$ cat config.mk
export PLATFORM = ihp-sg13g2
export DESIGN_NAME = clk_div_multi
export DESIGN_NICKNAME = d
export VERILOG_FILES = /design/src/rtl/clk_div_pkg.sv /design/src/rtl/clk_div_chan.sv /design/src/rtl/clk_div_multi.sv
export SDC_FILE = /design/constraint.sdc
export NUM_CORES = 1
export LEC_CHECK = 0
export ABC_AREA = 0
export ABC_CLOCK_PERIOD_IN_PS = 1500
export BUFFER_PORTS_ARGS = -buffer_cell sg13g2_buf_1
export CAP_MARGIN = 40
export CORE_ASPECT_RATIO = 1.1
export CORE_MARGIN = 20
export CORE_UTILIZATION = 55
export CTS_BUF_LIST = sg13g2_buf_16
export CTS_CLUSTER_SIZE = 5
export DETAILED_ROUTE_END_ITERATION = 8
export GPL_ROUTABILITY_DRIVEN = 0
export GPL_TIMING_DRIVEN = 0
export HOLD_SLACK_MARGIN = 0.15
export PLACE_DENSITY = 0.78
export REMOVE_ABC_BUFFERS = 1
export SETUP_SLACK_MARGIN = 0.5
export SYNTH_ARGS = -nofsm -noshare
export SYNTH_HDL_FRONTEND = slang
export SYNTH_SLANG_ARGS = --single-unit
$ cat constraint.sdc
create_clock -name i_ref_clk -period 1.5 [get_ports i_ref_clk]
set_input_delay 0.075 -clock i_ref_clk [delete_from_list [all_inputs] [get_ports i_ref_clk]]
set_output_delay 0.075 -clock i_ref_clk [all_outputs]
set_load 0.02 [all_outputs]
$ cat src/rtl/clk_div_pkg.sv
// Shared definitions for the multi-channel clock divider.
// Optional feature macro: CLK_DIV_DUTY_EN (programmable high time).
package clk_div_pkg;

  localparam int unsigned RATIO_WD_DEF = 8;

  typedef enum logic [1:0] {
    DISABLED = 2'd0,
    BYPASS   = 2'd1,
    DIVIDE   = 2'd2
  } chan_mode_e;

  // ceil(a/2), written as a - floor(a/2) so it cannot overflow
  function automatic logic [31:0] ceil_half(input logic [31:0] a);
    return a - (a >> 1);
  endfunction

endpackage

$ cat src/rtl/clk_div_chan.sv
// One independent divider channel.
// Optional feature macro: CLK_DIV_DUTY_EN adds i_high_time (programmable high time).
module clk_div_chan
  import clk_div_pkg::*;
#(
  parameter int unsigned RATIO_WD = RATIO_WD_DEF
) (
  input  logic                i_ref_clk,
  input  logic                i_rst,
  input  logic                i_clk_en,
  input  logic [RATIO_WD-1:0] i_div_ratio,
`ifdef CLK_DIV_DUTY_EN
  input  logic [RATIO_WD-1:0] i_high_time,
`endif
  output logic                o_div_clk,
  output logic                o_tick,
  output logic                o_bypass
);

  logic [RATIO_WD-1:0] a_q, a_d;
  logic [RATIO_WD-1:0] h_q, h_d;
  logic [RATIO_WD-1:0] cnt_q, cnt_d;
  logic                div_q, div_d;
  logic                tick_q, tick_d;
  logic [RATIO_WD-1:0] h_load;
  chan_mode_e          mode;

  // High time to load alongside the incoming ratio
  always_comb begin
    h_load = RATIO_WD'(ceil_half(32'(i_div_ratio)));
`ifdef CLK_DIV_DUTY_EN
    if ((i_high_time != '0) && (i_high_time < i_div_ratio)) begin
      h_load = i_high_time;
    end
`endif
  end

  // Channel mode from the live enable and the active ratio
  always_comb begin
    if (!i_clk_en) begin
      mode = DISABLED;
    end else if (a_q[RATIO_WD-1:1] == '0) begin
      mode = BYPASS;
    end else begin
      mode = DIVIDE;
    end
  end

  // Next state: cnt_q is the position within the period that the next edge emits
  always_comb begin
    a_d    = a_q;
    h_d    = h_q;
    cnt_d  = cnt_q;
    div_d  = div_q;
    tick_d = tick_q;
    unique case (mode)
      DISABLED, BYPASS: begin
        a_d    = i_div_ratio;
        h_d    = h_load;
        cnt_d  = '0;
        div_d  = 1'b0;
        tick_d = 1'b0;
      end
      DIVIDE: begin
        div_d  = (cnt_q < h_q);
        tick_d = (cnt_q == '0);
        if (cnt_q == a_q - RATIO_WD'(1)) begin
          cnt_d = '0;
          a_d   = i_div_ratio;
          h_d   = h_load;
        end else begin
          cnt_d = cnt_q + RATIO_WD'(1);
        end
      end
      default: begin
        cnt_d = '0;
      end
    endcase
  end

  // State register with synchronous reset
  always_ff @(posedge i_ref_clk) begin
    if (i_rst) begin
      a_q    <= '0;
      h_q    <= '0;
      cnt_q  <= '0;
      div_q  <= 1'b0;
      tick_q <= 1'b0;
    end else begin
      a_q    <= a_d;
      h_q    <= h_d;
      cnt_q  <= cnt_d;
      div_q  <= div_d;
      tick_q <= tick_d;
    end
  end

  // Outputs: bypass passes the reference clock straight through
  always_comb begin
    o_div_clk = 1'b0;
    o_tick    = 1'b0;
    o_bypass  = 1'b0;
    if (!i_rst) begin
      unique case (mode)
        BYPASS: begin
          o_div_clk = i_ref_clk;
          o_tick    = 1'b1;
          o_bypass  = 1'b1;
        end
        DIVIDE: begin
          o_div_clk = div_q;
          o_tick    = tick_q;
        end
        default: begin
          o_div_clk = 1'b0;
        end
      endcase
    end
  end

endmodule

$ cat src/rtl/clk_div_multi.sv
// N_CH independent clock dividers sharing one reference clock.
// Optional feature macro: CLK_DIV_DUTY_EN adds i_high_time (programmable high time).
module clk_div_multi
  import clk_div_pkg::*;
#(
  parameter int unsigned N_CH     = 4,
  parameter int unsigned RATIO_WD = RATIO_WD_DEF
) (
  input  logic                     i_ref_clk,
  input  logic                     i_rst,
  input  logic [N_CH-1:0]          i_clk_en,
  input  logic [N_CH*RATIO_WD-1:0] i_div_ratio,
`ifdef CLK_DIV_DUTY_EN
  input  logic [N_CH*RATIO_WD-1:0] i_high_time,
`endif
  output logic [N_CH-1:0]          o_div_clk,
  output logic [N_CH-1:0]          o_tick,
  output logic [N_CH-1:0]          o_bypass
);

  for (genvar c = 0; c < N_CH; c++) begin : g_chan
    clk_div_chan #(
      .RATIO_WD(RATIO_WD)
    ) u_chan (
      .i_ref_clk  (i_ref_clk),
      .i_rst      (i_rst),
      .i_clk_en   (i_clk_en[c]),
      .i_div_ratio(i_div_ratio[c*RATIO_WD +: RATIO_WD]),
`ifdef CLK_DIV_DUTY_EN
      .i_high_time(i_high_time[c*RATIO_WD +: RATIO_WD]),
`endif
      .o_div_clk  (o_div_clk[c]),
      .o_tick     (o_tick[c]),
      .o_bypass   (o_bypass[c])
    );
  end

endmodule

==> results.py, run 1 <==
metrics = {
    "layout": {
        "drive_gt1_frac": 0.222,
        "seq_area_sq_mm": 0.00515,
        "nFillCells": 790,
        "fin_area_sq_mm": 0.0165,
        "diodes": 0,
        "nNetsFinal": 1095,
        "syn_to_final_growth_pct": 38.6,
        "multi_input_area_sq_mm": 0.00643,
    },
    "worst_setup_path": {
        "start_kind": "flop",
        "endpoint_kind": "flop",
        "rr_worst_depth": 12,
        "worst_ep_arrival_time_ns": 1.76,
        "cp.required_ns": 1.65,
        "r2r-start": "g_chan[1].u_chan.cnt_q[2]",
        "regToRegSetupSlack_ns": -0.11,
        "worstSetupPathType": "reg2reg",
        "r2r-end": "g_chan[1].u_chan.a_q[3]",
        "crit_fanout": 8,
    },
    "floorplanning": {
        "core_area_sq_mm": 0.0211,
        "die_area_sq_mm": 0.0350,
        "start_util": 0.563,
        "ios": 50,
        "num_rows": 40,
        "fp.dieH_microns": 194,
        "taps": 0,
        "die_w_microns": 180,
    },
    "logic_synthesis": {
        "synth.ff_latch_count": 104,
        "synth.distinct_cells": 31,
        "synth_top_area_share": 0.429,
        "netlist_top_cells_count": "dfrbpq_1 (104), nor2_1 (88), nor2b_1 (57), nand2_1 (49)",
        "synth_ff_type": "dfrbpq_1",
        "yosys-top-cells-area": "dfrbpq_1 (43%), mux2_1 (6.7%), nor2_1 (5.4%)",
        "synth_cells": 770,
        "yosys.area.top_type": "dfrbpq_1",
        "avgSynthCellArea_sq_um": 15.4,
        "synth-seq-area-share": 0.429,
        "synth_most_common_cell": "dfrbpq_1",
        "syn-cell-area_sq_mm": 0.0119,
        "ys_warn_count": 1,
    },
    "pwr": {
        "total_leakage_power_nw": 445,
        "ir_worst_vdd_v": 0.0166,
        "power_per_cell_area_mw_per_mm2": 521,
    },
    "hold_path": {
        "hold_end": "g_chan[1].u_chan.h_q[2]",
        "min_from": "i_div_ratio[8]",
        "hold_class": "in2reg",
        "min_path_cells": 5,
    },
    "route": {
        "detail-route-antenna-nets": 0,
        "wl_per_cell_microns": 23.0,
        "drt-initial-drc-count": 417,
        "vias": 6101,
        "via_per_inst": 5.74,
        "first_pass_iters": 5,
        "wl_microns": 24500,
        "drc_errors": 0,
    },
    "global_routing": {
        "grt_max_degree": 17,
        "overflow": 0,
        "antenna_found_initial": 0,
        "grt_pass1_wl_microns": 36200,
        "grtUsageTotal": 0.0890,
        "grt_pass1_vias": 5738,
    },
    "placement": {
        "post-dp-hpwl_microns": 14100,
        "dpl-instance-area_sq_mm": 0.0126,
        "port_buffers": 49,
    },
    "clock_tree": {
        "clk_latency_ns": 0.28,
        "cts_tree": "built",
        "clk_pin_slew_worst_paths_ns": 0.03,
    },
    "run": {
        "drv_cap": 0,
    },
    "timing": {
        "worst_hold_slack_ns": 0.175,
        "drv_fanout": 1,
        "finalHoldViolations": 0,
        "fmax_mhz": 620,
        "setup_viol": 46,
        "finalClockSkew_ns": 0.00592,
        "worst_pin_slew_ns": 0.226,
        "grt_setup_unrepaired": "yes",
        "setup_slack_ns": -0.112,
        "finalCritPeriodShare": 1.07,
        "relSlewSlack": 0.910,
        "layout_min_cycle_time_ns": 1.61,
        "report.final.slew_viol_count": 0,
    },
    "status": {
        "status": "finished with violations",
        "violations": "fanout limit, setup timing",
    },
}
[cells by family (layout without fill, tap and decap cells)]
group / Yosys count / after routing / share of synthesized area
xor gates and xnor gates: 78 / 78 / 0.0952
buffers and inverters: 105 / 295 / 0.0704
muxes: 44 / 44 / 0.0672
DFF: 104 / 104 / 0.429
other: 1 / 104 / 0.000611
and+or+nand+nor: 345 / 345 / 0.260
AOI/OAI and AO/OA: 93 / 93 / 0.0784
[cell usage in the layout (no fill, tap or decap), drive strengths merged]
master,n
nor2b,57
dfrbpq,104
a21oi,37
xor2,34
nor4,22
a221oi,11
nand2b,40
nor3,31
and2,13
nand4,10
xnor2,44
o21ai,33
inv,47
nand3,19
mux2,44
dlygate4sd3,44
nand2,49
and3,3
a21o,4
nor2,88
buf,204
tiehi,104
and4,4
or2,2
a22oi,8
or4,3
nand3b,4
[flip-flops by register name, indices dropped and copies added (netlist names)]
name                  count
g_chan.u_chan.cnt_q      32
g_chan.u_chan.div_q       4
g_chan.u_chan.h_q        32
g_chan.u_chan.tick_q      4
g_chan.u_chan.a_q        32
[repair_timing]
action                                  CTS  global route
endpoints found under the setup margin  114           117
hold buffers                             44             0
gates resized for setup                 136           121
setup buffers                            64            34
pin swaps                                77            56
hold endpoints to repair                 70             0
[layout make-up]
cell class,count,area share
Inverter,39,0.0129
Sequential cell,104,0.313
Timing Repair Buffer,223,0.173
Clock buffer,25,0.0627
Tie cell,104,0.0458
Multi-Input combinational cell,560,0.390
Clock inverter,8,0.00264
[report_power, final]
part	internal [W]	switching [W]
clock	0.00210	0.000938
combinational	0.000802	0.000634
sequential	0.00400	0.000102
total	0.00691	0.00167
[worst max path at each step]
stage	start	to	depth (start not counted)
6_report	g_chan[1].u_chan.cnt_q[2]	g_chan[1].u_chan.a_q[3]	12
5_1_grt	g_chan[1].u_chan.cnt_q[2]	g_chan[1].u_chan.a_q[3]	12
4_1_cts	g_chan[2].u_chan.a_q[0]	g_chan[2].u_chan.h_q[6]	9
3_5_place_dp	g_chan[1].u_chan.a_q[1]	g_chan[1].u_chan.h_q[3]	10
3_3_place_gp	g_chan[2].u_chan.a_q[1]	g_chan[2].u_chan.a_q[7]	7
2_1_floorplan	g_chan[2].u_chan.a_q[1]	g_chan[2].u_chan.a_q[0]	7
[routing by layer]
metal,share of wire,wire (microns),global-route usage
Metal2,0.56,13800,0.258
Metal3,0.36,8730,0.114
Metal5,0.00078,19,0
Metal4,0.081,1980,0.00532
[critical path: stages, from the launching register on]
cell      delay [ns]
dfrbpq_1        0.28
nor2b_1         0.22
nor4_1          0.09
nor3_1          0.19
nor4_2          0.08
buf_2           0.10
nor2_2          0.10
buf_1           0.09
buf_1           0.06
buf_1           0.06
buf_2           0.08
nand2_2         0.06
a21oi_2         0.07
[metrics by stage]
step	setup WS (ns)	cells	TNS, ns	util	total power, W
6_report	-0.112	1063	-2.06	0.780	0.00858
5_1_grt	-0.215	1063	-8.42	0.780	0.00886
4_1_cts	0.000563	1029	0	0.733	0.00831
3_5_place_dp	-0.449	892	-11.19	0.598	0.00501
3_3_place_gp	-0.864	856	-59.25	0.586	0.00499
2_1_floorplan	-0.361	807	-13.29	-	0.00478
Power figures use the tool's default switching activity.
==> inputs of run 2 (changes only) <==
Settings changed: SYNTH_HIERARCHICAL from default to 1.
==> results.py, run 2 <==
metrics = {
    "status": {
        "status": "finished with violations",
        "violations": "fanout limit, setup timing",
    },
    "floorplanning": {
        "fp.dieH_microns": 198,
        "die_w_microns": 183,
        "ios": 50,
        "taps": 0,
        "start_util": 0.561,
        "num_rows": 41,
        "core_area_sq_mm": 0.0222,
        "die_area_sq_mm": 0.0363,
    },
    "timing": {
        "grt_setup_unrepaired": "yes",
        "worst_hold_slack_ns": 0.161,
        "finalHoldViolations": 0,
        "finalCritPeriodShare": 1.07,
        "setup_slack_ns": -0.108,
        "worst_pin_slew_ns": 0.264,
        "finalClockSkew_ns": 0.00464,
        "layout_min_cycle_time_ns": 1.61,
        "setup_viol": 43,
        "report.final.slew_viol_count": 0,
        "fmax_mhz": 622,
        "drv_fanout": 1,
        "relSlewSlack": 0.895,
    },
    "logic_synthesis": {
        "syn-cell-area_sq_mm": 0.0124,
        "synth-seq-area-share": 0.409,
        "yosys-top-cells-area": "dfrbpq_1 (41%), mux2_1 (8.6%), nor2b_1 (7.4%)",
        "synth.distinct_cells": 34,
        "synth.ff_latch_count": 104,
        "avgSynthCellArea_sq_um": 15.7,
        "synth_cells": 793,
        "synth_most_common_cell": "dfrbpq_1",
        "synth_top_area_share": 0.409,
        "netlist_top_cells_count": "dfrbpq_1 (104), nor2b_1 (101), nor2_1 (71), mux2_1 (59), o21ai_1 (55)",
        "synth_ff_type": "dfrbpq_1",
        "ys_warn_count": 7,
        "yosys.area.top_type": "dfrbpq_1",
    },
    "hold_path": {
        "hold_class": "in2reg",
        "hold_end": "g_chan[2].u_chan/tick_q",
        "min_path_cells": 4,
        "min_from": "i_clk_en[2]",
    },
    "layout": {
        "diodes": 0,
        "syn_to_final_growth_pct": 37.0,
        "finalCoreUtilization": 0.769,
        "final_common_cell": "buf_1",
        "most-common-layout-cells": "buf_1 (123), tiehi (104), nor2b_1 (97)",
        "drive_gt1_frac": 0.164,
        "reg_top3": "g_chan.u_chan/a_q (32), g_chan.u_chan/cnt_q (32), g_chan.u_chan/h_q (32)",
        "layoutNonFillerInstCount": 1119,
        "nNetsFinal": 1151,
    },
    "route": {
        "vias": 6443,
        "detail-route-antenna-nets": 0,
        "wl_microns": 25100,
        "metal4_length_microns": 1260,
        "first_pass_iters": 4,
        "drc_errors": 0,
        "via_per_inst": 5.76,
        "drt-initial-drc-count": 401,
        "dr.max_layer_used": "Metal5",
        "wl_per_cell_microns": 22.4,
        "wl_metal3_microns": 9230,
        "metal2_length_microns": 14600,
    },
    "worst_setup_path": {
        "worst_ep_arrival_time_ns": 1.77,
        "rr_worst_depth": 13,
        "worstSetupPathType": "reg2reg",
        "start_kind": "flop",
        "startpoint": "g_chan[0].u_chan/a_q[3]",
        "max_stage_delay_ns": 0.20,
        "regToRegSetupSlack_ns": -0.11,
        "crit_chain": "buf_1 -> xnor2_1 -> mux2_1 -> o21ai_1 -> nand4_1 -> buf_1 -> buf_1 -> buf_1 -> buf_1 -> buf_1 -> buf_2 -> nand2_2 -> nor2_2",
        "path_buf_inv": 7,
        "r2r-start": "g_chan[0].u_chan/a_q[3]",
        "r2r-end": "g_chan[0].u_chan/cnt_q[5]",
        "cp_slowest_cell": "dfrbpq_2",
        "endpoint_kind": "flop",
        "crit_family": "buffers and inverters",
        "crit_fanout": 8,
        "crit_top_cell": "buf_1",
        "cp.required_ns": 1.66,
    },
    "placement": {
        "post-dp-hpwl_microns": 15700,
        "place_ws_ns": -0.560,
        "place_inst": 949,
        "port_buffers": 49,
    },
    "clock_tree": {
        "cts_tree": "built",
        "clk_pin_slew_worst_paths_ns": 0.03,
        "clk_latency_ns": 0.28,
    },
    "run": {
        "drv_cap": 0,
    },
    "global_routing": {
        "grt_pass1_wl_microns": 39500,
        "overflow": 0,
        "grtUsageTotal": 0.0929,
        "grt_pass1_vias": 6267,
        "antenna_found_initial": 0,
        "grt_max_degree": 17,
    },
    "pwr": {
        "power_per_cell_area_mw_per_mm2": 531,
        "ir_worst_vdd_v": 0.00849,
        "p_total_w": 0.00905,
        "total_leakage_power_nw": 463,
    },
}
run 2: cell types whose count changed after synthesis, moves of 13 or more:
cell and change:
nor2b_1 +44, nand3_1 +27, a21oi_1 -24, o21ai_1 +22, nand2_1 -20, nor2_1 -17
buf_2 -16, mux2_1 +15, buf_1 -14, inv_1 -13
run 2: cell families after synthesis:
group | count (synthesis) | synth area share
buf+inv | 60 | 0.0408
xor+xnor | 77 | 0.0898
mux | 59 | 0.0860
flops | 104 | 0.409
compound gates | 91 | 0.0742
simple gates | 398 | 0.297
other cells | 4 | 0.00233
run 2: per-layer routing:
layer	vias up	track usage
Metal1	3356	-
Metal5	-	0
Metal2	2866	0.264
Metal4	2	0.00610
Metal3	219	0.120
run 2: worst max-delay path by stage:
stage	slack (ns)	depth (start not counted)	endpoint
2_1_floorplan	-0.14	6	g_chan[3].u_chan/a_q[0]
3_3_place_gp	-1.78	7	g_chan[3].u_chan/div_q
5_1_grt	-0.20	13	g_chan[0].u_chan/cnt_q[4]
4_1_cts	-0.03	12	g_chan[0].u_chan/cnt_q[0]
3_5_place_dp	-0.56	10	g_chan[3].u_chan/h_q[3]
6_report	-0.11	13	g_chan[0].u_chan/cnt_q[5]
run 2: layout make-up:
cell class / count / area, sq um
fillers: 901 / 5120
inverters: 26 / 142
tie cells: 104 / 755
multi-input cells: 625 / 7100
clock inverters: 8 / 43.5
flip-flops and latches: 104 / 5140
clock buffers: 25 / 1000
repair buffers: 227 / 2870
run 2: what timing repair did:
item	CTS	global route
hold endpoints to repair	51	2
hold buffers	35	1
gates resized for setup	171	40
endpoints found under the setup margin	114	116
pin swaps	84	34
setup buffers	83	22
cloned	0	0
run 2: power by group:
part / total (W) / internal, W / switching (W)
registers: 0.00421 / 0.00406 / 0.000145
logic: 0.00179 / 0.00102 / 0.000764
clock network: 0.00305 / 0.00210 / 0.000951
total: 0.00905 / 0.00719 / 0.00186
run 2: tightest hold or removal path: cells and delay by family:
kind	cells	cell delay (ns)
simple gates	2	0.18
compound gates	1	0.08
buf+inv	1	0.06
run 2: per-stage QoR:
stage / instance area (sq um) / setup TNS (ns)
2_1_floorplan: 12800 / -2.37
3_3_place_gp: 13200 / -95.23
3_5_place_dp: 13500 / -19.27
4_1_cts: 16700 / -0.123
5_1_grt: 17000 / -6.94
6_report: 17000 / -2.21
==> inputs of run 3 (changes only) <==
Settings changed: ABC_CLOCK_PERIOD_IN_PS 1500 to 1600, CORE_MARGIN 20 to default, PLACE_DENSITY 0.78 to 0.75.
Clock period 1.5 ns to 1.6 ns, I/O delays scaled along.
==> results.py, run 3 (synthesis results as in run 2) <==
metrics = {
    "timing": {
        "finalHoldViolations": 0,
        "fin_setup_tns_ns": 0,
        "setup_viol": 0,
        "grt_setup_unrepaired": "yes",
        "layout_min_cycle_time_ns": 1.59,
        "finalCritPeriodShare": 0.992,
        "fmax_mhz": 630,
        "worst_pin_slew_ns": 0.250,
        "report.final.slew_viol_count": 0,
        "drv_fanout": 1,
        "relSlewSlack": 0.900,
        "worst_hold_slack_ns": 0.171,
        "finalClockSkew_ns": 0.00381,
    },
    "floorplanning": {
        "die_area_sq_mm": 0.0344,
        "taps": 0,
        "core_area_sq_mm": 0.0222,
        "ios": 50,
        "num_rows": 41,
        "fp.dieH_microns": 193,
        "start_util": 0.561,
        "die_w_microns": 178,
    },
    "worst_setup_path": {
        "worstSetupPathType": "reg2reg",
        "crit_fanout": 8,
        "startpoint": "g_chan[1].u_chan/a_q[3]",
        "r2r-start": "g_chan[1].u_chan/a_q[3]",
        "start_kind": "flop",
        "endpoint_kind": "flop",
        "worst_ep_arrival_time_ns": 1.74,
        "cp.required_ns": 1.76,
        "regToRegSetupSlack_ns": 0.01,
        "rr_worst_depth": 12,
        "r2r-end": "g_chan[1].u_chan/cnt_q[4]",
    },
    "placement": {
        "dpl-instance-area_sq_mm": 0.0135,
        "port_buffers": 49,
        "place_inst": 948,
        "post-dp-hpwl_microns": 15400,
    },
    "route": {
        "first_pass_iters": 4,
        "drt-initial-drc-count": 418,
        "drc_errors": 0,
        "wl_per_cell_microns": 23.4,
        "detail-route-antenna-nets": 0,
        "vias": 6537,
        "via_per_inst": 5.93,
        "wl_microns": 25800,
    },
    "layout": {
        "syn_to_final_growth_pct": 36.0,
        "reg_top3": "g_chan.u_chan/a_q (32), g_chan.u_chan/cnt_q (32), g_chan.u_chan/h_q (32)",
        "final_common_cell": "buf_1",
        "nNetsFinal": 1135,
        "diodes": 0,
        "drive_gt1_frac": 0.163,
        "finalCoreUtilization": 0.764,
        "layoutNonFillerInstCount": 1103,
        "most-common-layout-cells": "buf_1 (112), tiehi (104), nor2b_1 (94)",
        "fin_area_sq_mm": 0.0169,
    },
    "global_routing": {
        "grt_pass1_vias": 6273,
        "grtUsageTotal": 0.0957,
        "grt_max_degree": 17,
        "antenna_found_initial": 0,
        "overflow": 0,
        "grt_pass1_wl_microns": 38500,
    },
    "pwr": {
        "total_leakage_power_nw": 472,
        "power_per_cell_area_mw_per_mm2": 502,
        "ir_worst_vdd_v": 0.0122,
    },
    "hold_path": {
        "hold_class": "in2reg",
        "min_path_cells": 4,
        "min_from": "i_div_ratio[8]",
        "hold_end": "g_chan[1].u_chan/h_q[0]",
    },
    "status": {
        "violations": "fanout limit",
        "status": "finished with violations",
    },
    "run": {
        "drv_cap": 0,
    },
    "clock_tree": {
        "clk_latency_ns": 0.28,
        "clk_pin_slew_worst_paths_ns": 0.03,
        "cts_tree": "built",
    },
}
-- run 3: cell count changes in the layout (fill, tap and decap cells not counted), sizes merged --
| cell | before | now |
|---|---|---|
| buf | 216 | 199 |
| dlygate4sd3 | 36 | 37 |
-- run 3: worst max-delay path: stages, from the launching register on --
cell,delay (ns)
dfrbpq_2,0.21
buf_8,0.08
xnor2_1,0.15
mux2_1,0.20
o21ai_1,0.11
nand4_1,0.19
buf_1,0.11
buf_1,0.06
buf_1,0.06
buf_1,0.07
buf_1,0.07
nand2_2,0.10
nor2_2,0.06
-- run 3: stage by stage --
step	worst slack (ns)	power [W]
6_report	0.0128	0.00850
2_1_floorplan	-0.0425	0.00474
3_3_place_gp	-1.65	0.00498
4_1_cts	0.151	0.00826
5_1_grt	-0.0896	0.00877
3_5_place_dp	-0.291	0.00503
-- run 3: layer usage --
layer / track usage / wire [microns]
Metal2: 0.261 / 14200
Metal3: 0.134 / 9580
Metal4: 0.00157 / 2030
Metal5: 0 / 0
-- run 3: worst max-delay path by stage --
stage / end / slack [ns] / cells past startpoint
after floorplan: g_chan[3].u_chan/a_q[0] / -0.04 / 6
after global placement: g_chan[3].u_chan/div_q / -1.65 / 7
after detailed placement: g_chan[3].u_chan/h_q[1] / -0.29 / 9
after CTS: g_chan[1].u_chan/cnt_q[1] / 0.15 / 11
after global routing: g_chan[1].u_chan/cnt_q[1] / -0.09 / 12
final: g_chan[1].u_chan/cnt_q[4] / 0.01 / 12
-- run 3: power by group --
part	switching (W)	total, W	internal [W]
clock network	0.000903	0.00289	0.00199
logic	0.000713	0.00165	0.000940
registers	0.000145	0.00396	0.00381
-- run 3: cell type report --
cell class	instances	area, sq um
inverter	26	142
sequential	104	5150
tie	104	755
fill	897	5240
multi-input combinational	625	7090
clock buffer	25	1030
clock inverter	8	43.5
timing repair buffer	211	2720
-- run 3: what timing repair did --
action,in CTS,in global routing
setup endpoints to repair,112,113
gates resized for setup,141,64
cloned,0,0
hold buffers,37,0
hold endpoints to repair,51,0
pin swaps,74,39
setup buffers,62,27
